The PDK used here is ASAP7 with modified .lib files: the timing, capacitance and power values were changed, while the .lef, .gds and wire RC files are unchanged. All results below are for the modified .lib, and differ from what the original PDK gives.

--- src/rtl/sar_adc_out_if.sv ---
// SAR ADC core-to-pad output interface: READY synchroniser, optional 1/2/4/8-sample
// averaging, registered parallel result bus and MSB-first serial stream with overrun flag.
module sar_adc_out_if #(
  parameter int NBITS        = 11,
  parameter int MODE_W       = 3,
  parameter int MAX_AVG_LOG2 = 3,
  parameter int SYNC_STAGES  = 2
) (
  input  logic              CLK,
  input  logic              RST,
  input  logic [NBITS-1:0]  CORE_B,
  input  logic              CORE_READY,
  input  logic [MODE_W-1:0] CORE_C,
  output logic [NBITS-1:0]  PAD_B_OUT,
  output logic              PAD_READY_OUT,
  output logic              SER_DO,
  output logic              SER_FRAME,
  output logic              OVR
);

  localparam int ACC_W = NBITS + MAX_AVG_LOG2;
  localparam int CNT_W = (MAX_AVG_LOG2 > 0) ? MAX_AVG_LOG2 : 1;
  localparam int BIT_W = (NBITS > 1) ? $clog2(NBITS) : 1;

  typedef enum logic {IDLE, SHIFT} ser_state_t;

  // Averaging exponent requested by the mode pins, limited to what the accumulator holds.
  function automatic logic [1:0] clamp_sel(input logic [1:0] c);
    if (int'(c) > MAX_AVG_LOG2) return 2'(MAX_AVG_LOG2);
    return c;
  endfunction

  function automatic logic [CNT_W-1:0] last_cnt(input logic [1:0] sel);
    return CNT_W'((32'd1 << sel) - 32'd1);
  endfunction

  // Divide by 2^sel with plain truncation toward zero.
  function automatic logic [NBITS-1:0] avg_trunc(input logic [ACC_W-1:0] sum,
                                                 input logic [1:0]       sel);
    logic [ACC_W-1:0] q;
    q = sum >> sel;
    return q[NBITS-1:0];
  endfunction

  logic [SYNC_STAGES-1:0] sync_q;
  logic                   rdy_prev_q;
  logic                   vld_p0;

  logic [ACC_W-1:0]       acc_q;
  logic [CNT_W-1:0]       cnt_q;
  logic [1:0]             sel_q;
  logic                   ser_q;

  ser_state_t             state_q;
  logic [NBITS-1:0]       sh_q;
  logic [BIT_W-1:0]       bit_cnt_q;

  logic                   cnt_zero;
  logic [1:0]             sel_eff;
  logic                   ser_eff;
  logic [ACC_W-1:0]       sum;
  logic                   avg_last;
  logic                   upd;
  logic [NBITS-1:0]       res;
  logic                   ser_load;
  logic                   ser_ovr;

  // Stage p0: READY synchroniser and registered rising-edge strobe.
  always_ff @(posedge CLK or posedge RST) begin
    if (RST) begin
      sync_q     <= '0;
      rdy_prev_q <= 1'b0;
      vld_p0     <= 1'b0;
    end else begin
      sync_q     <= {sync_q[SYNC_STAGES-2:0], CORE_READY};
      rdy_prev_q <= sync_q[SYNC_STAGES-1];
      vld_p0     <= sync_q[SYNC_STAGES-1] & ~rdy_prev_q;
    end
  end

  // Mode is taken from the pins only at the first sample of an average.
  always_comb begin
    cnt_zero = (cnt_q == '0);
    sel_eff  = cnt_zero ? clamp_sel(CORE_C[1:0]) : sel_q;
    ser_eff  = cnt_zero ? CORE_C[2] : ser_q;
    sum      = acc_q + ACC_W'(CORE_B);
    avg_last = (cnt_q == last_cnt(sel_eff));
    upd      = vld_p0 & avg_last;
    res      = avg_trunc(sum, sel_eff);
    ser_load = upd & ser_eff & ((state_q == IDLE) || (bit_cnt_q == '0));
    ser_ovr  = upd & ser_eff & (state_q == SHIFT) & (bit_cnt_q != '0);
  end

  // Stage p1: accumulate on every strobe, publish on the last sample of the average.
  always_ff @(posedge CLK or posedge RST) begin
    if (RST) begin
      acc_q         <= '0;
      cnt_q         <= '0;
      sel_q         <= '0;
      ser_q         <= 1'b0;
      PAD_B_OUT     <= '0;
      PAD_READY_OUT <= 1'b0;
    end else begin
      PAD_READY_OUT <= upd;
      if (vld_p0) begin
        if (cnt_zero) begin
          sel_q <= sel_eff;
          ser_q <= ser_eff;
        end
        if (avg_last) begin
          acc_q     <= '0;
          cnt_q     <= '0;
          PAD_B_OUT <= res;
        end else begin
          acc_q <= sum;
          cnt_q <= cnt_q + CNT_W'(1);
        end
      end
    end
  end

  // Serial FSM: bit_cnt_q counts the bits still to follow the one on SER_DO, so a
  // new word may reload on the last bit without a gap.
  always_ff @(posedge CLK or posedge RST) begin
    if (RST) begin
      state_q   <= IDLE;
      sh_q      <= '0;
      bit_cnt_q <= '0;
      SER_DO    <= 1'b0;
      SER_FRAME <= 1'b0;
      OVR       <= 1'b0;
    end else begin
      if (ser_ovr) OVR <= 1'b1;
      if (ser_load) begin
        state_q   <= SHIFT;
        sh_q      <= res << 1;
        bit_cnt_q <= BIT_W'(NBITS - 1);
        SER_DO    <= res[NBITS-1];
        SER_FRAME <= 1'b1;
      end else begin
        case (state_q)
          IDLE: begin
            SER_DO    <= 1'b0;
            SER_FRAME <= 1'b0;
          end
          SHIFT: begin
            if (bit_cnt_q != '0) begin
              SER_DO    <= sh_q[NBITS-1];
              sh_q      <= sh_q << 1;
              bit_cnt_q <= bit_cnt_q - BIT_W'(1);
            end else begin
              state_q   <= IDLE;
              SER_DO    <= 1'b0;
              SER_FRAME <= 1'b0;
            end
          end
          default: state_q <= IDLE;
        endcase
      end
    end
  end

endmodule

--- config.mk ---
export PLATFORM = asap7
export DESIGN_NAME = sar_adc_out_if
export DESIGN_NICKNAME = d
export VERILOG_FILES = /design/src/rtl/sar_adc_out_if.sv
export SDC_FILE = /design/constraint.sdc
export NUM_CORES = 1
export LEC_CHECK = 0
export BC_NLDM_LIB_FILES = /design/modified/asap7sc7p5t_AO_RVT_FF_nldm_211120.lib /design/modified/asap7sc7p5t_INVBUF_RVT_FF_nldm_220122.lib /design/modified/asap7sc7p5t_OA_RVT_FF_nldm_211120.lib /design/modified/asap7sc7p5t_SIMPLE_RVT_FF_nldm_211120.lib /design/modified/asap7sc7p5t_SEQ_RVT_FF_nldm_220123.lib
export BUFFER_PORTS_ARGS = -buffer_cell BUFx2_ASAP7_75t_R
export CAP_MARGIN = 15
export CORE_ASPECT_RATIO = 0.5
export CORE_UTILIZATION = 35
export CORNER = BC
export DETAILED_ROUTE_END_ITERATION = 6
export HOLD_SLACK_MARGIN = 15.0
export PLACE_DENSITY = 0.56
export SETUP_SLACK_MARGIN = 5.0
export SLEW_MARGIN = 25
export SYNTH_ARGS = -nofsm -noshare
export SYNTH_HDL_FRONTEND = slang
export SYNTH_SLANG_ARGS = --single-unit
--- constraint.sdc ---
# times in ps, capacitances in fF
create_clock -name CLK -period 215 [get_ports CLK]
set_input_delay 32.25 -clock CLK [delete_from_list [all_inputs] [get_ports CLK]]
set_output_delay 32.25 -clock CLK [all_outputs]
set_load 3 [all_outputs]
--- asap7_excerpts/config.mk ---
# From asap7/config.mk (excerpt)
# A value set with ?= is a default, which the design's own settings replace.
export DONT_USE_CELLS          = *x1p*_ASAP7* *xp*_ASAP7*
export DONT_USE_CELLS          += SDF* ICG*
export IO_PLACER_H             ?= M4
export IO_PLACER_V             ?= M5
export PLACE_DENSITY ?= 0.60
export MIN_ROUTING_LAYER       ?= M2
export MIN_CLK_ROUTING_LAYER   ?= M4
export MAX_ROUTING_LAYER       ?= M7
--- asap7_excerpts/tech.lef ---
# From asap7/lef/asap7_tech_1x_201209.lef (excerpt)
LAYER M2
  TYPE ROUTING ;
  DIRECTION HORIZONTAL ;
  WIDTH 0.018 ;
  PITCH 0.045 0.036 ;
END M2
LAYER M3
  TYPE ROUTING ;
  DIRECTION VERTICAL ;
  PITCH 0.036 ;
  WIDTH 0.018 ;
END M3
LAYER M4
  TYPE ROUTING ;
  DIRECTION HORIZONTAL ;
  PITCH 0.048 ;
  WIDTH 0.024 ;
END M4
LAYER M5
  TYPE ROUTING ;
  DIRECTION VERTICAL ;
  PITCH 0.048 ;
  WIDTH 0.024 ;
END M5
LAYER M6
  TYPE ROUTING ;
  DIRECTION HORIZONTAL ;
  PITCH 0.064 ;
  WIDTH 0.032 ;
END M6
LAYER M7
  TYPE ROUTING ;
  DIRECTION VERTICAL ;
  PITCH 0.064 ;
  WIDTH 0.032 ;
  TYPE ROUTING ;
  DIRECTION VERTICAL ;
END M7
# From asap7/lef/asap7sc7p5t_28_R_1x_220121a.lef (excerpt)
SITE asap7sc7p5t
  CLASS CORE ;
  SIZE 0.054 BY 0.270 ;
END asap7sc7p5t
--- asap7_excerpts/setRC.tcl ---
# From asap7/setRC.tcl (excerpt)
# kohm/um and fF/um, for estimates until the routed wires are extracted.
set_layer_rc -layer M2 -resistance 4.62311E-02 -capacitance 1.84542E-01
set_layer_rc -layer M3 -resistance 3.63251E-02 -capacitance 1.53955E-01
set_layer_rc -layer M4 -resistance 2.03083E-02 -capacitance 1.89434E-01
set_layer_rc -layer M5 -resistance 1.93005E-02 -capacitance 1.71593E-01
set_layer_rc -layer M6 -resistance 1.18619E-02 -capacitance 1.76146E-01
set_layer_rc -layer M7 -resistance 1.25311E-02 -capacitance 1.47030E-01
set_wire_rc -signal -resistance 3.23151E-02 -capacitance 1.73323E-01
set_wire_rc -clock -resistance 5.13971E-02 -capacitance 1.44549E-01
--- asap7_excerpts/modified/cells.lib ---
/* modified .lib: these are not the original PDK's values */
/* An excerpt, not the whole library; the values are the modified ones that the flow read. Cells:
   for some kinds of gate, the type with the most instances after synthesis (run 1). Some cells of
   the worst setup path after synthesis (run 1) are included. Some of that path's arcs have their
   delay table, with only the index points near the path's slews and loads. Where several tables fit
   an arc's edges, the slowest sets its delay; tables that set no delay on this path are left out.
   The other tables are samples, cut to their first index points. All files have the units and
   conditions of the first. Everything else is left out. */
/* /design/modified/asap7sc7p5t_AO_RVT_FF_nldm_211120.lib (modified) */
library (asap7sc7p5t_AO_RVT_FF_nldm_211120) {
  delay_model : table_lookup;
  capacitive_load_unit (1,ff);
  leakage_power_unit : "1pW";
  time_unit : "1ps";
  voltage_unit : "1V";
  input_threshold_pct_fall : 50;
  input_threshold_pct_rise : 50;
  nom_voltage : 0.77;
  output_threshold_pct_fall : 50;
  output_threshold_pct_rise : 50;
  slew_lower_threshold_pct_fall : 10;
  slew_lower_threshold_pct_rise : 10;
  slew_upper_threshold_pct_fall : 90;
  slew_upper_threshold_pct_rise : 90;
  lu_table_template (delay_template_7x7_x1) {
    variable_1 : input_net_transition;
    variable_2 : total_output_net_capacitance;
  }
  power_lut_template (power_template_7x7_x1) {
    variable_1 : input_transition_time;
    variable_2 : total_output_net_capacitance;
  }
  cell (AO21x1_ASAP7_75t_R) {
    area : 0.08748;
    leakage_power () {
      value : 109.08;
    }
    pin (Y) {
      direction : output;
      function : "(A1 * A2) + (B)";
      internal_power () {
        related_pin : "B";
        when : "(!A1 * !A2)";
        rise_power (power_template_7x7_x1) {
          index_1 ("5, 10");
          index_2 ("0.72, 1.44");
          values ( \
            "0.163178, 0.170854", \
            "0.155342, 0.161659" \
          );
        }
      }
    }
    pin (A1) {
      direction : input;
      capacitance : 0.669609;
    }
    pin (A2) {
      direction : input;
      capacitance : 0.684907;
    }
    pin (B) {
      direction : input;
      capacitance : 0.68522;
    }
  }
  cell (AO221x1_ASAP7_75t_R) {
    area : 0.1458;
    pin (Y) {
      direction : output;
      function : "(A1 * A2) + (B1 * B2) + (C)";
      timing () {
        related_pin : "B2";
        timing_sense : positive_unate;
        timing_type : combinational;
        when : "(A1 * !A2 * B1 * !C)";
        cell_rise (delay_template_7x7_x1) {
          index_1 ("10, 20, 40");
          index_2 ("0.72, 1.44, 2.88");
          values ( \
            "13.7736, 15.8007, 19.2783", \
            "15.1429, 17.158, 20.663", \
            "17.1933, 19.2761, 22.8219" \
          );
        }
      }
    }
    pin (A1) {
      direction : input;
      capacitance : 0.56635;
    }
    pin (A2) {
      direction : input;
      capacitance : 0.529429;
    }
    pin (B1) {
      direction : input;
      capacitance : 0.61607;
    }
    pin (B2) {
      direction : input;
      capacitance : 0.580593;
    }
    pin (C) {
      direction : input;
      capacitance : 0.577165;
    }
  }
}
/* /design/modified/asap7sc7p5t_INVBUF_RVT_FF_nldm_220122.lib (modified) */
library (asap7sc7p5t_INVBUF_RVT_FF_nldm_211120) {
  lu_table_template (delay_template_7x7_x1) {
    variable_1 : input_net_transition;
    variable_2 : total_output_net_capacitance;
  }
  cell (BUFx2_ASAP7_75t_R) {
    area : 0.0729;
    leakage_power () {
      value : 92.1973;
    }
    pin (Y) {
      direction : output;
      function : "A";
    }
    pin (A) {
      direction : input;
      capacitance : 0.663598;
    }
  }
  cell (BUFx4f_ASAP7_75t_R) {
    area : 0.11664;
    pin (Y) {
      direction : output;
      function : "A";
      timing () {
        related_pin : "A";
        timing_sense : positive_unate;
        timing_type : combinational;
        cell_rise (delay_template_7x7_x1) {
          index_1 ("5, 10");
          index_2 ("5.76, 11.52");
          values ( \
            "10.8597, 13.8823", \
            "11.9665, 15.0113" \
          );
        }
      }
    }
    pin (A) {
      direction : input;
      capacitance : 1.25344;
    }
  }
  cell (INVx1_ASAP7_75t_R) {
    area : 0.04374;
    leakage_power () {
      value : 29.0284;
    }
    pin (Y) {
      direction : output;
      function : "!A";
      timing () {
        related_pin : "A";
        timing_sense : negative_unate;
        timing_type : combinational;
        cell_rise (delay_template_7x7_x1) {
          index_1 ("5, 10");
          index_2 ("0.72, 1.44");
          values ( \
            "2.52255, 3.48171", \
            "3.2404, 4.29848" \
          );
        }
      }
    }
    pin (A) {
      direction : input;
      capacitance : 0.594833;
    }
  }
}
/* /design/modified/asap7sc7p5t_OA_RVT_FF_nldm_211120.lib (modified) */
library (asap7sc7p5t_OA_RVT_FF_nldm_211120) {
  lu_table_template (delay_template_7x7_x1) {
    variable_1 : input_net_transition;
    variable_2 : total_output_net_capacitance;
  }
  cell (OA21x2_ASAP7_75t_R) {
    area : 0.10206;
    leakage_power () {
      value : 171.67;
    }
    pin (Y) {
      direction : output;
      function : "(A1 * B) + (A2 * B)";
      timing () {
        related_pin : "B";
        timing_sense : positive_unate;
        timing_type : combinational;
        when : "(A1 * !A2)";
        cell_rise (delay_template_7x7_x1) {
          index_1 ("10, 20");
          index_2 ("2.88, 5.76");
          values ( \
            "18.113, 22.1416", \
            "19.7591, 23.791" \
          );
        }
      }
    }
    pin (A1) {
      direction : input;
      capacitance : 0.704927;
    }
    pin (A2) {
      direction : input;
      capacitance : 0.739279;
    }
    pin (B) {
      direction : input;
      capacitance : 0.725406;
    }
  }
}
/* /design/modified/asap7sc7p5t_SIMPLE_RVT_FF_nldm_211120.lib (modified) */
library (asap7sc7p5t_SIMPLE_RVT_FF_nldm_250407) {
  lu_table_template (delay_template_7x7) {
    variable_1 : input_net_transition;
    variable_2 : total_output_net_capacitance;
  }
  power_lut_template (power_template_7x7) {
    variable_1 : input_transition_time;
    variable_2 : total_output_net_capacitance;
  }
  cell (AND2x2_ASAP7_75t_R) {
    area : 0.08748;
    cell_leakage_power : 107.84;
    leakage_power () {
      value : 107.84;
    }
    pin (Y) {
      direction : output;
      function : "(A * B)";
      internal_power () {
        related_pin : "B";
        rise_power (power_template_7x7) {
          index_1 ("5, 10");
          index_2 ("1.44, 2.88");
          values ( \
            "0.970156, 1.00255", \
            "0.955487, 0.983805" \
          );
        }
      }
    }
    pin (A) {
      direction : input;
      capacitance : 0.689943;
    }
    pin (B) {
      direction : input;
      capacitance : 0.703953;
    }
  }
  cell (AND3x1_ASAP7_75t_R) {
    area : 0.08748;
    pin (Y) {
      direction : output;
      function : "(A * B * C)";
      timing () {
        related_pin : "A";
        timing_sense : positive_unate;
        timing_type : combinational;
        cell_rise (delay_template_7x7) {
          index_1 ("10, 20");
          index_2 ("2.88, 5.76, 11.52");
          values ( \
            "15.3387, 20.3828, 29.9978", \
            "16.9525, 21.9937, 31.6181" \
          );
        }
      }
    }
    pin (A) {
      direction : input;
      capacitance : 0.797053;
    }
    pin (B) {
      direction : input;
      capacitance : 0.747185;
    }
    pin (C) {
      direction : input;
      capacitance : 0.787409;
    }
  }
  cell (MAJx2_ASAP7_75t_R) {
    area : 0.13122;
    cell_leakage_power : 187.984;
    leakage_power () {
      value : 187.984;
    }
    pin (Y) {
      direction : output;
      function : "(A * B) + (A * C) + (B * C)";
      timing () {
        related_pin : "A";
        timing_sense : positive_unate;
        timing_type : combinational;
        cell_rise (delay_template_7x7) {
          index_1 ("5, 10, 20");
          index_2 ("1.44, 2.88, 5.76");
          values ( \
            "10.8848, 12.5688, 15.4497", \
            "11.8308, 13.5122, 16.386", \
            "13.7021, 15.3785, 18.2457" \
          );
        }
      }
    }
    pin (A) {
      direction : input;
      capacitance : 0.613883;
    }
    pin (B) {
      direction : input;
      capacitance : 1.16315;
    }
    pin (C) {
      direction : input;
      capacitance : 1.00167;
    }
  }
  cell (NAND2x1_ASAP7_75t_R) {
    area : 0.08748;
    cell_leakage_power : 107.344;
    leakage_power () {
      value : 107.344;
    }
    pin (Y) {
      direction : output;
      function : "(!A) + (!B)";
      timing () {
        related_pin : "B";
        timing_sense : negative_unate;
        timing_type : combinational;
        cell_fall (delay_template_7x7) {
          index_1 ("10, 20, 40");
          index_2 ("0.72, 1.44, 2.88");
          values ( \
            "5.15812, 6.67889, 9.18511", \
            "6.24697, 8.2657, 11.4738", \
            "7.4815, 10.1907, 14.4341" \
          );
        }
      }
    }
    pin (A) {
      direction : input;
      capacitance : 1.20846;
    }
    pin (B) {
      direction : input;
      capacitance : 1.21022;
    }
  }
  cell (NOR2x1_ASAP7_75t_R) {
    area : 0.08748;
    cell_leakage_power : 48.1665;
    leakage_power () {
      value : 48.1665;
    }
    pin (Y) {
      direction : output;
      function : "(!A * !B)";
      timing () {
        related_pin : "B";
        timing_sense : negative_unate;
        timing_type : combinational;
        cell_rise (delay_template_7x7) {
          index_1 ("5, 10");
          index_2 ("0.72, 1.44");
          values ( \
            "4.77843, 6.3483", \
            "5.8806, 7.54408" \
          );
        }
      }
    }
    pin (A) {
      direction : input;
      capacitance : 1.07855;
    }
    pin (B) {
      direction : input;
      capacitance : 1.09315;
    }
  }
  cell (OR2x2_ASAP7_75t_R) {
    area : 0.08748;
    cell_leakage_power : 123.887;
    leakage_power () {
      value : 123.887;
    }
    pin (Y) {
      direction : output;
      function : "(A) + (B)";
      timing () {
        related_pin : "B";
        timing_sense : positive_unate;
        timing_type : combinational;
        cell_rise (delay_template_7x7) {
          index_1 ("5, 10, 20, 40");
          index_2 ("1.44, 2.88, 5.76");
          values ( \
            "7.03206, 8.25412, 10.4071", \
            "7.82236, 9.04207, 11.1977", \
            "9.26604, 10.4843, 12.6411", \
            "11.2753, 12.5264, 14.718" \
          );
        }
      }
    }
    pin (A) {
      direction : input;
      capacitance : 0.643013;
    }
    pin (B) {
      direction : input;
      capacitance : 0.640687;
    }
  }
  cell (TIEHIx1_ASAP7_75t_R) {
    area : 0.04374;
    cell_leakage_power : 0.700525;
    leakage_power () {
      value : 0.700525;
    }
    pin (H) {
      direction : output;
      function : "1";
    }
  }
  cell (XNOR2x2_ASAP7_75t_R) {
    area : 0.16038;
    cell_leakage_power : 248.528;
    leakage_power () {
      value : 248.528;
    }
    pin (Y) {
      direction : output;
      function : "(A * B) + (!A * !B)";
      timing () {
        related_pin : "A";
        timing_sense : non_unate;
        timing_type : combinational;
        cell_rise (delay_template_7x7) {
          index_1 ("5, 10");
          index_2 ("1.44, 2.88, 5.76");
          values ( \
            "17.4177, 19.3223, 22.7417", \
            "18.3882, 20.2973, 23.7134" \
          );
        }
      }
    }
    pin (A) {
      direction : input;
      capacitance : 0.984838;
    }
    pin (B) {
      direction : input;
      capacitance : 0.923049;
    }
  }
}
/* /design/modified/asap7sc7p5t_SEQ_RVT_FF_nldm_220123.lib (modified) */
library (asap7sc7p5t_SEQ_RVT_FF_nldm_220123) {
  lu_table_template (delay_template_7x7) {
    variable_1 : input_net_transition;
    variable_2 : total_output_net_capacitance;
  }
  power_lut_template (passive_power_template_7x1) {
    variable_1 : input_transition_time;
  }
  cell (DFFASRHQNx1_ASAP7_75t_R) {
    area : 0.37908;
    leakage_power () {
      value : 171.604;
    }
    pin (QN) {
      direction : output;
      function : "IQN";
      timing () {
        related_pin : "CLK";
        timing_sense : non_unate;
        timing_type : rising_edge;
        cell_rise (delay_template_7x7) {
          index_1 ("5, 10");
          index_2 ("2.88, 5.76");
          values ( \
            "42.601, 51.5047", \
            "44.0067, 52.9086" \
          );
        }
      }
    }
    pin (CLK) {
      direction : input;
      capacitance : 0.588688;
      internal_power () {
        when : "(!D * !RESETN * !SETN * !QN)";
        rise_power (passive_power_template_7x1) {
          index_1 ("5, 10");
          values ( \
            "0.36795, 0.362626" \
          );
        }
      }
    }
    pin (D) {
      direction : input;
      capacitance : 0.729412;
    }
    pin (RESETN) {
      direction : input;
      capacitance : 0.939404;
    }
    pin (SETN) {
      direction : input;
      capacitance : 1.36242;
    }
    ff (IQN,IQNN) {
      clear : "!SETN";
      clocked_on : "CLK";
      next_state : "!D";
      preset : "!RESETN";
    }
  }
}
The following results are with the modified .lib, not the original.
* After elaboration in Yosys (flattened, before gate mapping)
Cells that the tools add are included.
Cells by class: add/sub/neg operators 4, eq/ne operators 2, shift operators 2, mux-type cells 19, bitwise operators 8, reductions and logical operators 9
Operators by type and width (number):
- $mux 11 | 3
- $add 14x11->14 | 1
- $mux 14 | 1
- $shr 14x2->11 | 1
- $mux 4 | 3
- $mux 1 | 8
- $and 1x1->1 | 6
- $reduce_and 2->1 | 3
- $logic_not 4->1 | 1
- $pmux 1 s2 | 2
- $reduce_bool 2->1 | 2
- $reduce_bool 4->1 | 1
- $sub 4x1->4 const B | 1
- $add 3x1->3 const B | 1
- $eq 3x3->1 | 1
- $logic_not 3->1 | 1
- $mux 3 | 1
- $ne 3x3->1 const B | 1
- $shl 1x2->3 const A | 1
- $sub 3x1->3 const B | 1
- $mux 2 | 1
- $not 1->1 | 2
- $logic_or 1x1->1 | 1
Storage, ports and cells: register bits after elaboration 55, input bits 17, output and inout bits 15, word-level logic and storage cells 59

* Depth between registers and ports, before layout
Gate-level depths: netlist (run 1).
word-level depth 10, gate-level depth with buffers 12, mapped depth without buffers 12

* Worst setup path after synthesis (run 1)
OpenSTA, ideal clock, no wires.
path type register -> register, from register cnt_q[0], to register sh_q[3], library setup time 13.6 ps, data arrival time 206.9 ps, data required time 201.4 ps, setup slack -5.5 ps, stages on the path, launching flop included 13, path buffers 3, clock period less this slack 220.5 ps, cells stage by stage DFFASRHQNx1 > BUFx2 > AND3x1 > NAND2x1 > OAI21x1 > AO221x1 > OA21x2 > OR2x2 > BUFx4f > NOR2x2 > NOR2x1 > BUFx3 > AO221x1
On the way: longest elaborated chain between the ends 10, elaborated cells on any way between the ends 14, classes of those cells 1 x add/sub; 1 x eq/ne; 2 x shift; 3 x mux; 3 x bitwise; 4 x reduce/logical
Ends and longest elaborated chain:
- from (decl) | line 50 | logic [CNT_W-1:0] cnt_q;
- from (signal assigned) | line 116 | cnt_q <= cnt_q + CNT_W'(1);
- $logic_not 3->1 | line 83 | cnt_zero = (cnt_q == '0);
- $mux 2 | line 84 | sel_eff = cnt_zero ? clamp_sel(CORE_C[1:0]) : sel_q;
- $shl 1x2->3 | line 34 | return CNT_W'((32'd1 << sel) - 32'd1);
- $sub 3x1->3 | line 34
- $eq 3x3->1 | line 87 | avg_last = (cnt_q == last_cnt(sel_eff));
- $and 1x1->1 | line 88 | upd = vld_p0 & avg_last;
- $and 1x1->1 (2 in a row) | line 90 | ser_load = upd & ser_eff & ((state_q == IDLE) || (bit_cnt_q == '0));
- $reduce_bool 2->1 (no source line)
- $reduce_and 2->1 (no source line)
- to (signal assigned) | line 136 | sh_q <= res << 1;
- to (signal assigned) | line 149 | sh_q <= sh_q << 1;
- to (decl) | line 55 | logic [NBITS-1:0] sh_q;
Several ways; a longest one is shown, not always the timed one. A chain may end at the register's enable or synchronous reset.

* Final worst setup path (run 1)
from register acc_q[2], to register sh_q[10]
On the way: longest elaborated chain between the ends 3
Ends and longest elaborated chain:
- from (decl) | line 49 | logic [ACC_W-1:0] acc_q;
- from (signal assigned) | line 115 | acc_q <= sum;
- $add 14x11->14 | line 86 | sum = acc_q + ACC_W'(CORE_B);
- $shr 14x2->11 | line 41 | q = sum >> sel;
- $mux 11 | line 134 | if (ser_load) begin
Every way passes these cells.

* Use of the excerpt's cells after synthesis (run 1)
Cells by type:
- DFFASRHQNx1 | number 54, area 20.470 sq um
- INVx1 | number 50, area 2.187 sq um
- AO21x1 | number 37, area 3.237 sq um
- AND2x2 | number 28, area 2.449 sq um
- NAND2x1 | number 23, area 2.012 sq um
- XNOR2x2 | number 15, area 2.406 sq um
- AND3x1 | number 15, area 1.312 sq um
- NOR2x1 | number 14, area 1.225 sq um
- OA21x2 | number 13, area 1.327 sq um
- BUFx2 | number 10, area 0.729 sq um
- AO221x1 | number 6, area 0.875 sq um
- OR2x2 | number 6, area 0.525 sq um
- MAJx2 | number 4, area 0.525 sq um
- BUFx4f | number 1, area 0.117 sq um
- TIEHIx1 | number 1, area 0.044 sq um
- types not in the excerpt (20) | number 75, area 9.812 sq um
- total | number 352, area 49.251 sq um

* Cell delays on the worst setup path before layout (run 1)
OpenSTA, ideal clock, no wires.
Launch: path type register -> register, launch clock arrival 0.0 ps
Arc by arc:
- DFFASRHQNx1 | timing arc CLK->QN, edges rise->rise, input transition 0.0 ps, fanout 3, load capacitance 3.05 fF, cell delay 41.7 ps, output arrival 41.7 ps
- BUFx2 | timing arc A->Y, edges rise->rise, input transition 26.1 ps, fanout 10, load capacitance 7.41 fF, cell delay 19.9 ps, output arrival 61.6 ps
- AND3x1 | timing arc A->Y, edges rise->rise, input transition 18.6 ps, fanout 6, load capacitance 5.83 fF, cell delay 21.9 ps, output arrival 83.5 ps
- NAND2x1 | timing arc B->Y, edges rise->fall, input transition 24.2 ps, fanout 2, load capacitance 2.29 fF, cell delay 10.7 ps, output arrival 94.2 ps
- OAI21x1 | timing arc B->Y, edges fall->rise, input transition 14.1 ps, fanout 2, load capacitance 1.24 fF, cell delay 7.0 ps, output arrival 101.2 ps
- AO221x1 | timing arc B2->Y, edges rise->rise, input transition 18.6 ps, fanout 3, load capacitance 2.20 fF, cell delay 18.8 ps, output arrival 120.0 ps
- OA21x2 | timing arc B->Y, edges rise->rise, input transition 14.1 ps, fanout 7, load capacitance 4.86 fF, cell delay 21.6 ps, output arrival 141.5 ps
- OR2x2 | timing arc B->Y, edges rise->rise, input transition 17.6 ps, fanout 1, load capacitance 1.25 fF, cell delay 8.8 ps, output arrival 150.3 ps
- BUFx4f | timing arc A->Y, edges rise->rise, input transition 4.1 ps, fanout 10, load capacitance 8.39 fF, cell delay 12.0 ps, output arrival 162.3 ps
- NOR2x2 | timing arc B->Y, edges rise->fall, input transition 11.6 ps, fanout 3, load capacitance 2.48 fF, cell delay 7.2 ps, output arrival 169.5 ps
- NOR2x1 | timing arc B->Y, edges fall->rise, input transition 9.2 ps, fanout 2, load capacitance 1.39 fF, cell delay 7.2 ps, output arrival 176.8 ps
- BUFx3 | timing arc A->Y, edges rise->rise, input transition 10.7 ps, fanout 10, load capacitance 6.47 fF, cell delay 13.7 ps, output arrival 190.4 ps
- AO221x1 | timing arc A2->Y, edges rise->rise, input transition 11.9 ps, fanout 1, load capacitance 0.73 fF, cell delay 16.5 ps, output arrival 206.9 ps
End of the path: data arrival time 206.9 ps, data required time 201.4 ps, setup slack -5.5 ps

The following results are with the modified .lib, not the original.
==> flow_metrics.py, run 1 <==
metrics = {
    "global_route": {
        "globalRouteOverflowTotal": 0,
        "grt_first_pass_wirelength_um": 1590,
        "grt_max_degree": 55,
        "first_global_vias": 3262,
        "overall_track_demand_over_capacity_in_global_routing_pct": 6.35,
    },
    "floorplan": {
        "die_x_um": 18.8,
        "start_util_pct": 36.3,
        "design.portCount": 32,
        "core_um2": 136,
        "floorplan.rows": 30,
        "dieHeight_um": 10.4,
        "dieArea_um2": 195,
    },
    "timing": {
        "finalSetupViolCount": 5,
        "grt_setup_unrepaired": "yes",
        "timing.final.crit_share_pct": 101,
        "finalWorstPathRequiredPeriod_ps": 218,
        "fin_setup_tns_ps": -6.30,
        "timing.hold.ws_ps": 14.7,
        "finalClockSkew_ps": 4.21,
        "timing_worst_slew_pin_value_ps": 114,
        "final.setup.worst_slack_ps": -3.06,
        "fmax_mhz": 4590,
        "finalHoldViolations": 0,
        "timing.slew.headroom_pct": 64.2,
        "slew_violations": 0,
    },
    "routing": {
        "m4_wirelength_um": 75,
        "detailroute.via_count": 3550,
        "wl_m2_um": 473,
        "detailedRoute.firstPassIterationCount": 4,
        "wl_um": 974,
        "detailedRoute.firstIterationViolations": 68,
        "post_drt_wl_per_cell_um": 1.84,
        "via_per_inst": 6.70,
        "amount_of_wire_on_m3_after_detailed_routing_um": 403,
        "drc": 0,
        "final_antenna_net_count": 0,
    },
    "clock_network": {
        "worstSkewPairLatency_ps": 36,
        "cts_sinks": 54,
        "cts.root.buffer_cell": "BUFx4_ASAP7_75t_R",
        "cts_max_level": 2,
        "cts_inserted_buffers": 5,
        "cts_tree": "built",
        "clock_tree.buffer_depth": 2,
        "cts.clk_slew.worst_paths_ps": 24,
    },
    "power": {
        "leakagePower_nw": 36.7,
        "p_total_mw": 3.08,
        "power.density_cell_area_nw_per_um2": 52100,
        "vdd.ir_drop.worst_uv": 10600,
    },
    "outcome": {
        "violations": "negative setup slack",
        "outcome": "finished, violations left",
    },
    "yosys": {
        "yosysTopAreaCell": "DFFASRHQNx1_ASAP7_75t_R",
        "post_synth_num_cell_types": 35,
        "synth_flop_cell": "DFFASRHQNx1_ASAP7_75t_R",
        "synth_warnings": 1,
        "syn_avg_cell_area_um2": 0.140,
        "most_instantiated_cells_after_synthesis": "54 x DFFASRHQNx1_ASAP7_75t_R, 50 x INVx1_ASAP7_75t_R, 37 x AO21x1_ASAP7_75t_R, 28 x AND2x2_ASAP7_75t_R, 23 x NAND2x1_ASAP7_75t_R",
        "post_synth_instance_area_um2": 49.3,
        "synth_sequential_area_ratio_pct": 41.6,
        "most_instantiated_library_cell_after_synthesis": "DFFASRHQNx1_ASAP7_75t_R",
        "ys_seq_elements": 54,
        "postSynthCellCount": 352,
        "ffs_w_async_s_r_synth_pct": 100,
        "post-synth-top-area-fraction_pct": 41.6,
        "synth.top_cells.by_area": "DFFASRHQNx1_ASAP7_75t_R 42%, AO21x1_ASAP7_75t_R 6.6%, AND2x2_ASAP7_75t_R 5.0%, XNOR2x2_ASAP7_75t_R 4.9%, INVx1_ASAP7_75t_R 4.4%",
    },
    "setup_path": {
        "worstSetupPathType": "reg -> reg",
        "worst-endpoint-arrival_ps": 249,
        "critical_path.endpoint_type": "register",
        "worstPathMaxFanout": 4,
        "worst_r2r_startpoint": "acc_q[2]",
        "timing.critical_path.cells": "INVx3 > AO222x2 > OA211x2 > AO221x1 > AO221x1 > XNOR2x1 > OR3x1 > OA211x2 > AO222x2",
        "critPathLaunch": "acc_q[2]",
        "critical-path-max-stage-delay_ps": 45,
        "critical_path_required_ps": 246,
        "crit_slowest_cell": "DFFASRHQNx1_ASAP7_75t_R",
        "critPathLaunchType": "register",
    },
    "cells_and_area": {
        "area_occupied_by_multi_input_gates_um2": 25.4,
        "final_net_count": 487,
        "final.fill_count": 727,
        "layoutNonFillerInstCount": 530,
        "seq_area_um2": 20.5,
        "antenna_diode_count": 0,
        "area.growth.synth_to_final_pct": 20.0,
        "layout-drive-gt1-share_pct": 37.9,
    },
    "run": {
        "maxCapViolations": 0,
    },
    "placed_design": {
        "placement.io_buffers": 31,
        "hpwl_um": 728,
        "placement.setup.worst_slack_ps": -1.67,
        "gp_routability_congestion": 0.548,
        "dp_cells": 502,
    },
    "hold_path": {
        "min_path_type": "in -> async",
    },
}
[per-layer routing]
metal	global-route usage (%)	part of all wire (%)	vias up
M1	-	-	1375
M2	17.6	49	2017
M3	10.4	41	133
M4	2.04	7.7	25
M5	1.37	2.3	0
M6	0	0	0
M7	0	0	-
[cells by family after synthesis]
| family | count (synthesis) | synth area share [%] |
|---|---|---|
| AO/OA/AOI/OAI | 108 | 25.2 |
| AND/OR/NAND/NOR | 96 | 17.5 |
| adder cells (fa/ha/maj) | 5 | 1.48 |
| flip-flops | 54 | 41.6 |
| other | 1 | 0.0888 |
| buffers and inverters | 66 | 6.99 |
| XOR/XNOR | 22 | 7.19 |
[critical path, delay by kind of cell (launching register included)]
kind | cells | cell delay, ps
buffers and inverters | 1 | 4
flip-flops | 1 | 45
XOR/XNOR | 1 | 17
AO/OA/AOI/OAI | 6 | 135
AND/OR/NAND/NOR | 1 | 11
[worst paths after layout]
kind / end / slack (ps) / depth (start not counted)
min reg2reg: sync_q[1] / 25 / 1
max in group asynchronous: acc_q[12] / 166 / 3
min: bit_cnt_q[1] / 15 / 3
min in group CLK: sync_q[0] / 18 / 4
max reg2reg: sh_q[10] / -3 / 9
max: sh_q[10] / -3 / 9
[cell usage in the layout, fill, tap and decap left out, types with 11 or more instances in the layout]
cell,netlist,final
BUFx3_ASAP7_75t_R,3,29
DFFASRHQNx1_ASAP7_75t_R,54,54
OA211x2_ASAP7_75t_R,11,11
NOR2x1_ASAP7_75t_R,14,14
XNOR2x2_ASAP7_75t_R,15,15
AO21x1_ASAP7_75t_R,37,36
AND2x2_ASAP7_75t_R,28,28
AND3x1_ASAP7_75t_R,15,14
TIEHIx1_ASAP7_75t_R,1,54
INVx1_ASAP7_75t_R,50,50
OA21x2_ASAP7_75t_R,13,13
AO22x1_ASAP7_75t_R,11,11
NAND2x1_ASAP7_75t_R,23,23
BUFx2_ASAP7_75t_R,10,40
[metrics by stage]
| step | utilization (%) | instance area (um^2) |
|---|---|---|
| finish | 43.6 | 59.1 |
| global route | 43.6 | 59.1 |
| detailed placement | 41.6 | 56.5 |
| global placement | 41.6 | 56.5 |
| floorplan | - | 51.7 |
| CTS | 43.3 | 58.7 |
[cell type report]
type	instances	share of cell area [%]
Clock buffer	5	0.864
Clock inverter	3	0.790
Inverter	52	3.95
Multi-Input combinational cell	231	43.1
Sequential cell	54	34.6
Tap cell	60	2.96
Tie cell	54	4.00
Timing Repair Buffer	71	9.72
[registers in the layout, summed over array words and instances, names as in the netlist]
name and cells:
acc_q 14, PAD_B_OUT 11, sh_q 10, bit_cnt_q 4, cnt_q 3, sel_q 2, sync_q 2, OVR 1
PAD_READY_OUT 1, SER_DO 1, SER_FRAME 1, rdy_prev_q 1, ser_q 1, state_q 1, vld_p0 1
[power by group]
part | switching, mW | internal, mW | leakage [nW]
Clock | 0.150 | 0.116 | 0.613
Sequential | 0.0969 | 0.591 | 5.42
Combinational | 0.851 | 1.27 | 30.7
Total | 1.10 | 1.98 | 36.7
[timing repair]
action / in CTS / in global routing
endpoints found under the setup margin: 12 / 22
setup buffers: 7 / 4
hold endpoints to repair: 4 / 0
hold buffers: 9 / 0
resized for setup: 1 / 0
pin swaps: 17 / 2
No activity file was read; power rests on OpenSTA's default activity.
==> inputs of run 2 (changes only) <==
--- a/config.mk
+++ b/config.mk
@@ -13,7 +13,7 @@
 export CORNER = BC
 export DETAILED_ROUTE_END_ITERATION = 6
 export HOLD_SLACK_MARGIN = 15.0
-export PLACE_DENSITY = 0.56
+export PLACE_DENSITY = 0.55
 export SETUP_SLACK_MARGIN = 5.0
 export SLEW_MARGIN = 25
 export SYNTH_ARGS = -nofsm -noshare
==> constraint.sdc (replaced) <==
# times in ps, capacitances in fF
create_clock -name CLK -period 250 [get_ports CLK]
set_input_delay 37.5 -clock CLK [delete_from_list [all_inputs] [get_ports CLK]]
set_output_delay 37.5 -clock CLK [all_outputs]
set_load 3 [all_outputs]
The following results are with the modified .lib, not the original.
==> flow_metrics.py, run 2 (synthesized netlist as in run 1, its figures left out) <==
metrics = {
    "outcome": {
        "outcome": "complete, no violations",
    },
    "cells_and_area": {
        "layout-drive-gt1-share_pct": 33.6,
        "largest_register_ff_count": 14,
        "area.growth.synth_to_final_pct": 15.0,
        "registers_with_the_highest_flip_flop_counts": "acc_q (14), PAD_B_OUT (11), sh_q (10)",
        "mostFrequentLayoutCells": "54 x DFFASRHQNx1_ASAP7_75t_R, 54 x TIEHIx1_ASAP7_75t_R, 50 x INVx1_ASAP7_75t_R",
        "regMostFlops": "acc_q",
        "final_net_count": 461,
        "final.fill_count": 711,
        "antenna_diode_count": 0,
        "layoutNonFillerInstCount": 504,
    },
    "clock_network": {
        "ctsHoldBuffers": 6,
        "cts_setup_buffers": 0,
        "cts_tree": "built",
        "cells_resized_by_post_cts_repair": 0,
        "cts.root.buffer_cell": "BUFx4_ASAP7_75t_R",
        "cts_sinks": 54,
        "cts_max_level": 2,
        "clock_tree.buffer_depth": 2,
        "worstSkewPairLatency_ps": 35,
        "cts_inserted_buffers": 5,
        "cts.clk_slew.worst_paths_ps": 19,
    },
    "global_route": {
        "globalRouteOverflowTotal": 0,
        "grt_first_pass_wirelength_um": 1510,
        "overall_track_demand_over_capacity_in_global_routing_pct": 6.07,
        "first_global_vias": 3064,
        "grt_max_degree": 29,
    },
    "placed_design": {
        "hpwl_um": 712,
        "dp_cells": 490,
        "gp_routability_congestion": 0.547,
        "placement.io_buffers": 31,
    },
    "timing": {
        "finalSetupViolCount": 0,
        "finalWorstPathRequiredPeriod_ps": 226,
        "finalClockSkew_ps": 3.90,
        "timing.final.crit_share_pct": 90.3,
        "grt_setup_unrepaired": "no",
        "slew_violations": 0,
        "timing_worst_slew_pin_value_ps": 108,
        "finalHoldViolations": 0,
        "fin_setup_tns_ps": 0,
        "timing.slew.headroom_pct": 66.3,
        "fmax_mhz": 4430,
    },
    "floorplan": {
        "floorplan.rows": 30,
        "design.portCount": 32,
        "start_util_pct": 36.3,
        "dieArea_um2": 195,
        "die_x_um": 18.8,
        "core_um2": 136,
        "dieHeight_um": 10.4,
    },
    "routing": {
        "final_antenna_net_count": 0,
        "detailedRoute.firstPassIterationCount": 4,
        "drc": 0,
        "detailroute.via_count": 3407,
        "wl_um": 939,
        "detailedRoute.firstIterationViolations": 78,
        "post_drt_wl_per_cell_um": 1.86,
        "via_per_inst": 6.76,
    },
    "setup_path": {
        "critPathLaunchType": "register",
        "timing.critical_path.depth": 9,
        "critical_path.n_buffers_inverters": 1,
        "cp_top_family": "compound AO/OA/AOI/OAI gates",
        "worst_r2r_path_depth": 9,
        "r2r_slack_ps": 24,
        "critical_path.endpoint_type": "register",
        "critical_path_required_ps": 281,
        "worstSetupPathType": "reg -> reg",
        "worst-endpoint-arrival_ps": 257,
        "critical-path-max-stage-delay_ps": 47,
        "timing.critical_path.cells": "INVx3 > AO222x2 > OA211x2 > AO221x1 > AO221x1 > XNOR2x1 > OR3x1 > OA211x2 > AO222x2",
        "worstPathMaxFanout": 5,
        "crit_slowest_cell": "DFFASRHQNx1_ASAP7_75t_R",
    },
    "power": {
        "clkPwrFrac_pct": 9.6,
        "power_frac_seq_pct": 24.7,
        "share_comb_of_total_power_pct": 65.7,
        "vdd.ir_drop.worst_uv": 8190,
        "p_int_mw": 1.51,
        "power.share.switching_pct": 37.7,
        "power.density_cell_area_nw_per_um2": 42600,
        "leakagePower_nw": 34.3,
        "power_dissipated_by_switching_net_loads_mw": 0.909,
    },
    "hold_path": {
        "min_path_type": "in -> async",
    },
    "run": {
        "maxCapViolations": 0,
    },
}
run 2: cell types whose count changed in the layout (fill, tap and decap cells not counted):
cell                 change
BUFx3_ASAP7_75t_R       -22
BUFx2_ASAP7_75t_R        -3
AND3x1_ASAP7_75t_R       +1
AND3x4_ASAP7_75t_R       -1
AO21x1_ASAP7_75t_R       +1
AO21x2_ASAP7_75t_R       -1
AO221x1_ASAP7_75t_R      +1
AO221x2_ASAP7_75t_R      -1
BUFx6f_ASAP7_75t_R       -1
run 2: final timing paths:
check / from / end
max in group asynchronous: RST / acc_q[6]
max reg2reg: acc_q[2] / sh_q[10]
min in group CLK: CORE_B[0] / acc_q[0]
min: RST / bit_cnt_q[1]
max: acc_q[2] / sh_q[10]
min reg2reg: sync_q[0] / sync_q[1]
run 2: layer usage:
metal  wire (um)  up-vias  track usage, %  share of wire (%)
M2           470     1939            16.8                 50
M6             0        0               0                  0
M7             0        -               0                  0
M3           385      124            9.76                 41
M1             -     1322               -                  -
M5            21        0            1.48                2.2
M4            61       22            1.90                6.5
run 2: layout make-up:
cell class / instances / area, um^2 / area share, %
Tie cell: 54 / 2.36 / 4.17
Clock buffer: 5 / 0.510 / 0.901
Tap cell: 60 / 1.75 / 3.09
Sequential cell: 54 / 20.5 / 36.1
Timing Repair Buffer: 45 / 3.46 / 6.10
Multi-Input combinational cell: 231 / 25.3 / 44.7
Clock inverter: 3 / 0.467 / 0.824
Inverter: 52 / 2.33 / 4.12
run 2: power groups by stage:
| stage | sequential [mW] | combinational [mW] | clock, mW |
|---|---|---|---|
| after detailed placement | 0.607 | 1.59 | 0 |
| after global placement | 0.606 | 1.59 | 0 |
| after global routing | 0.604 | 1.65 | 0.244 |
| final | 0.596 | 1.59 | 0.231 |
| after CTS | 0.597 | 1.60 | 0.235 |
| after floorplan | 0.594 | 1.41 | 0 |
run 2: stage by stage:
step / total power, mW / utilization, % / setup slack (ps) / hold slack (ps) / cell area [um^2]
6_report: 2.42 / 41.8 / 24.2 / 16.0 / 56.6
3_5_place_dp: 2.20 / 40.7 / 24.0 / 25.8 / 55.2
5_1_grt: 2.50 / 41.8 / 20.2 / 15.3 / 56.6
2_1_floorplan: 2.00 / - / 29.5 / 25.3 / 51.6
3_3_place_gp: 2.20 / 40.7 / 25.7 / 25.4 / 55.2
4_1_cts: 2.43 / 41.8 / 24.4 / 16.0 / 56.6
==> inputs of run 3 (changes only) <==
--- a/config.mk
+++ b/config.mk
@@ -13,6 +13,7 @@
 export CORNER = BC
 export DETAILED_ROUTE_END_ITERATION = 6
 export HOLD_SLACK_MARGIN = 15.0
+export MAX_ROUTING_LAYER = M5
 export PLACE_DENSITY = 0.55
 export SETUP_SLACK_MARGIN = 5.0
 export SLEW_MARGIN = 25
The following results are with the modified .lib, not the original.
==> flow_metrics.py, run 3 (synthesized netlist as in run 1, its figures left out) <==
metrics = {
    "outcome": {
        "outcome": "complete, no violations",
    },
    "run": {
        "maxCapViolations": 0,
    },
    "global_route": {
        "busiest_layer": "M2",
        "grt_max_degree": 29,
        "overall_track_demand_over_capacity_in_global_routing_pct": 7.87,
        "m3_grt_util_pct": 9.84,
        "first_global_vias": 2927,
        "gr-usage-m4_pct": 1.75,
        "grt_util_m2_pct": 16.9,
        "grt_first_pass_wirelength_um": 1500,
        "globalRouteOverflowTotal": 0,
    },
    "timing": {
        "timing_worst_slew_pin_value_ps": 108,
        "fmax_mhz": 4430,
        "fin_setup_tns_ps": 0,
        "finalHoldViolations": 0,
        "finalWorstPathRequiredPeriod_ps": 225,
        "timing.final.crit_share_pct": 90.2,
        "finalClockSkew_ps": 3.12,
        "slew_violations": 0,
        "timing.slew.headroom_pct": 66.1,
        "grt_setup_unrepaired": "no",
        "timing.hold.ws_ps": 15.1,
        "finalSetupViolCount": 0,
    },
    "cells_and_area": {
        "regMostFlops": "acc_q",
        "largest_register_ff_count": 14,
        "design_area_um2": 56.6,
        "layout-drive-gt1-share_pct": 33.6,
        "antenna_diode_count": 0,
        "registers_with_the_highest_flip_flop_counts": "acc_q (14), PAD_B_OUT (11), sh_q (10)",
        "mostFrequentLayoutCells": "54 x DFFASRHQNx1_ASAP7_75t_R, 54 x TIEHIx1_ASAP7_75t_R, 50 x INVx1_ASAP7_75t_R",
        "final_net_count": 461,
        "area.growth.synth_to_final_pct": 15.0,
    },
    "floorplan": {
        "dieHeight_um": 10.4,
        "die_x_um": 18.8,
        "floorplan.rows": 30,
        "design.portCount": 32,
        "core_um2": 136,
        "dieArea_um2": 195,
        "start_util_pct": 36.3,
    },
    "setup_path": {
        "critPathLaunchType": "register",
        "r2r_slack_ps": 25,
        "worstPathMaxFanout": 5,
        "worstSetupPathType": "reg -> reg",
        "critical-path-max-stage-delay_ps": 47,
        "worst_r2r_startpoint": "acc_q[2]",
        "critical_path_required_ps": 281,
        "reg2reg_to": "sh_q[10]",
        "timing.critical_path.cells": "INVx3 > AO222x2 > OA211x2 > AO221x1 > AO221x1 > XNOR2x1 > OR3x1 > OA211x2 > AO222x2",
        "crit_slowest_cell": "DFFASRHQNx1_ASAP7_75t_R",
        "critical_path.endpoint_type": "register",
        "worst_r2r_path_depth": 9,
        "worst-endpoint-arrival_ps": 257,
    },
    "clock_network": {
        "worstSkewPairLatency_ps": 35,
        "cts_inserted_buffers": 5,
        "cts_setup_buffers": 0,
        "cts.root.buffer_cell": "BUFx4_ASAP7_75t_R",
        "ctsHoldBuffers": 6,
        "cts_sinks": 54,
        "cts.clk_slew.worst_paths_ps": 19,
        "cts_tree": "built",
        "cts_max_level": 2,
        "clock_tree.buffer_depth": 2,
        "cells_resized_by_post_cts_repair": 0,
    },
    "routing": {
        "detailroute.via_count": 3418,
        "via_per_inst": 6.78,
        "wl_um": 945,
        "final_antenna_net_count": 0,
        "detailedRoute.firstIterationViolations": 119,
        "drc": 0,
        "detailedRoute.firstPassIterationCount": 4,
        "post_drt_wl_per_cell_um": 1.88,
    },
    "power": {
        "power_dissipated_by_switching_net_loads_mw": 0.909,
        "clkPwrFrac_pct": 9.6,
        "share_comb_of_total_power_pct": 65.7,
        "leakagePower_nw": 34.3,
        "power_frac_seq_pct": 24.7,
        "power.share.switching_pct": 37.6,
        "power.density_cell_area_nw_per_um2": 42600,
        "p_int_mw": 1.51,
        "vdd.ir_drop.worst_uv": 8020,
    },
    "placed_design": {
        "placement.cell_area_um2": 55.2,
        "gp_routability_congestion": 0.598,
        "placement.io_buffers": 31,
        "hpwl_um": 712,
    },
    "hold_path": {
        "min_path_type": "in -> async",
    },
}
==> run 3: area by class of cell <==
type / count / area (um^2)
inverter: 52 / 2.33
fill: 746 / 79.0
clock buffer: 5 / 0.510
multi-input combinational: 231 / 25.3
tap: 60 / 1.75
clock inverter: 3 / 0.467
timing repair buffer: 45 / 3.46
tie: 54 / 2.36
sequential: 54 / 20.5
==> run 3: how the worst max path moves through the flow <==
stage              start       end  slack (ps)
2_1_floorplan   cnt_q[0]   sh_q[3]          30
3_3_place_gp   CORE_B[1]  sh_q[10]          26
3_5_place_dp   CORE_B[1]  sh_q[10]          24
4_1_cts         acc_q[2]  sh_q[10]          24
5_1_grt         acc_q[2]  sh_q[10]          20
6_report        acc_q[2]  sh_q[10]          25
==> run 3: metal layers <==
metal	vias to the layer above	routed length [um]
M1	1322	-
M2	1942	471
M3	131	394
M4	23	60
M5	0	18
M6	0	0
M7	-	0
==> run 3: critical path: cells and delay by family, from the launching register on <==
family | cells | cell delay (ps)
AO/OA/AOI/OAI | 6 | 139
flip-flops | 1 | 47
XOR/XNOR | 1 | 19
AND/OR/NAND/NOR | 1 | 11
buffers and inverters | 1 | 5
==> run 3: per-stage QoR <==
step                      power, mW  cells  utilization [%]  setup slack, ps
after floorplan                2.00    405                -             29.5
after global placement         2.20    490             40.7             25.6
after detailed placement       2.20    490             40.7             24.2
after CTS                      2.43    504             41.8             24.3
after global routing           2.50    504             41.8             20.5
final                          2.41    504             41.8             24.5
==> run 3: power groups by stage <==
stage                     combinational, mW  clock, mW  sequential [mW]
after floorplan                        1.41          0            0.594
after global placement                 1.59          0            0.606
after detailed placement               1.59          0            0.607
after CTS                              1.60      0.236            0.597
after global routing                   1.65      0.245            0.605
final                                  1.59      0.231            0.597
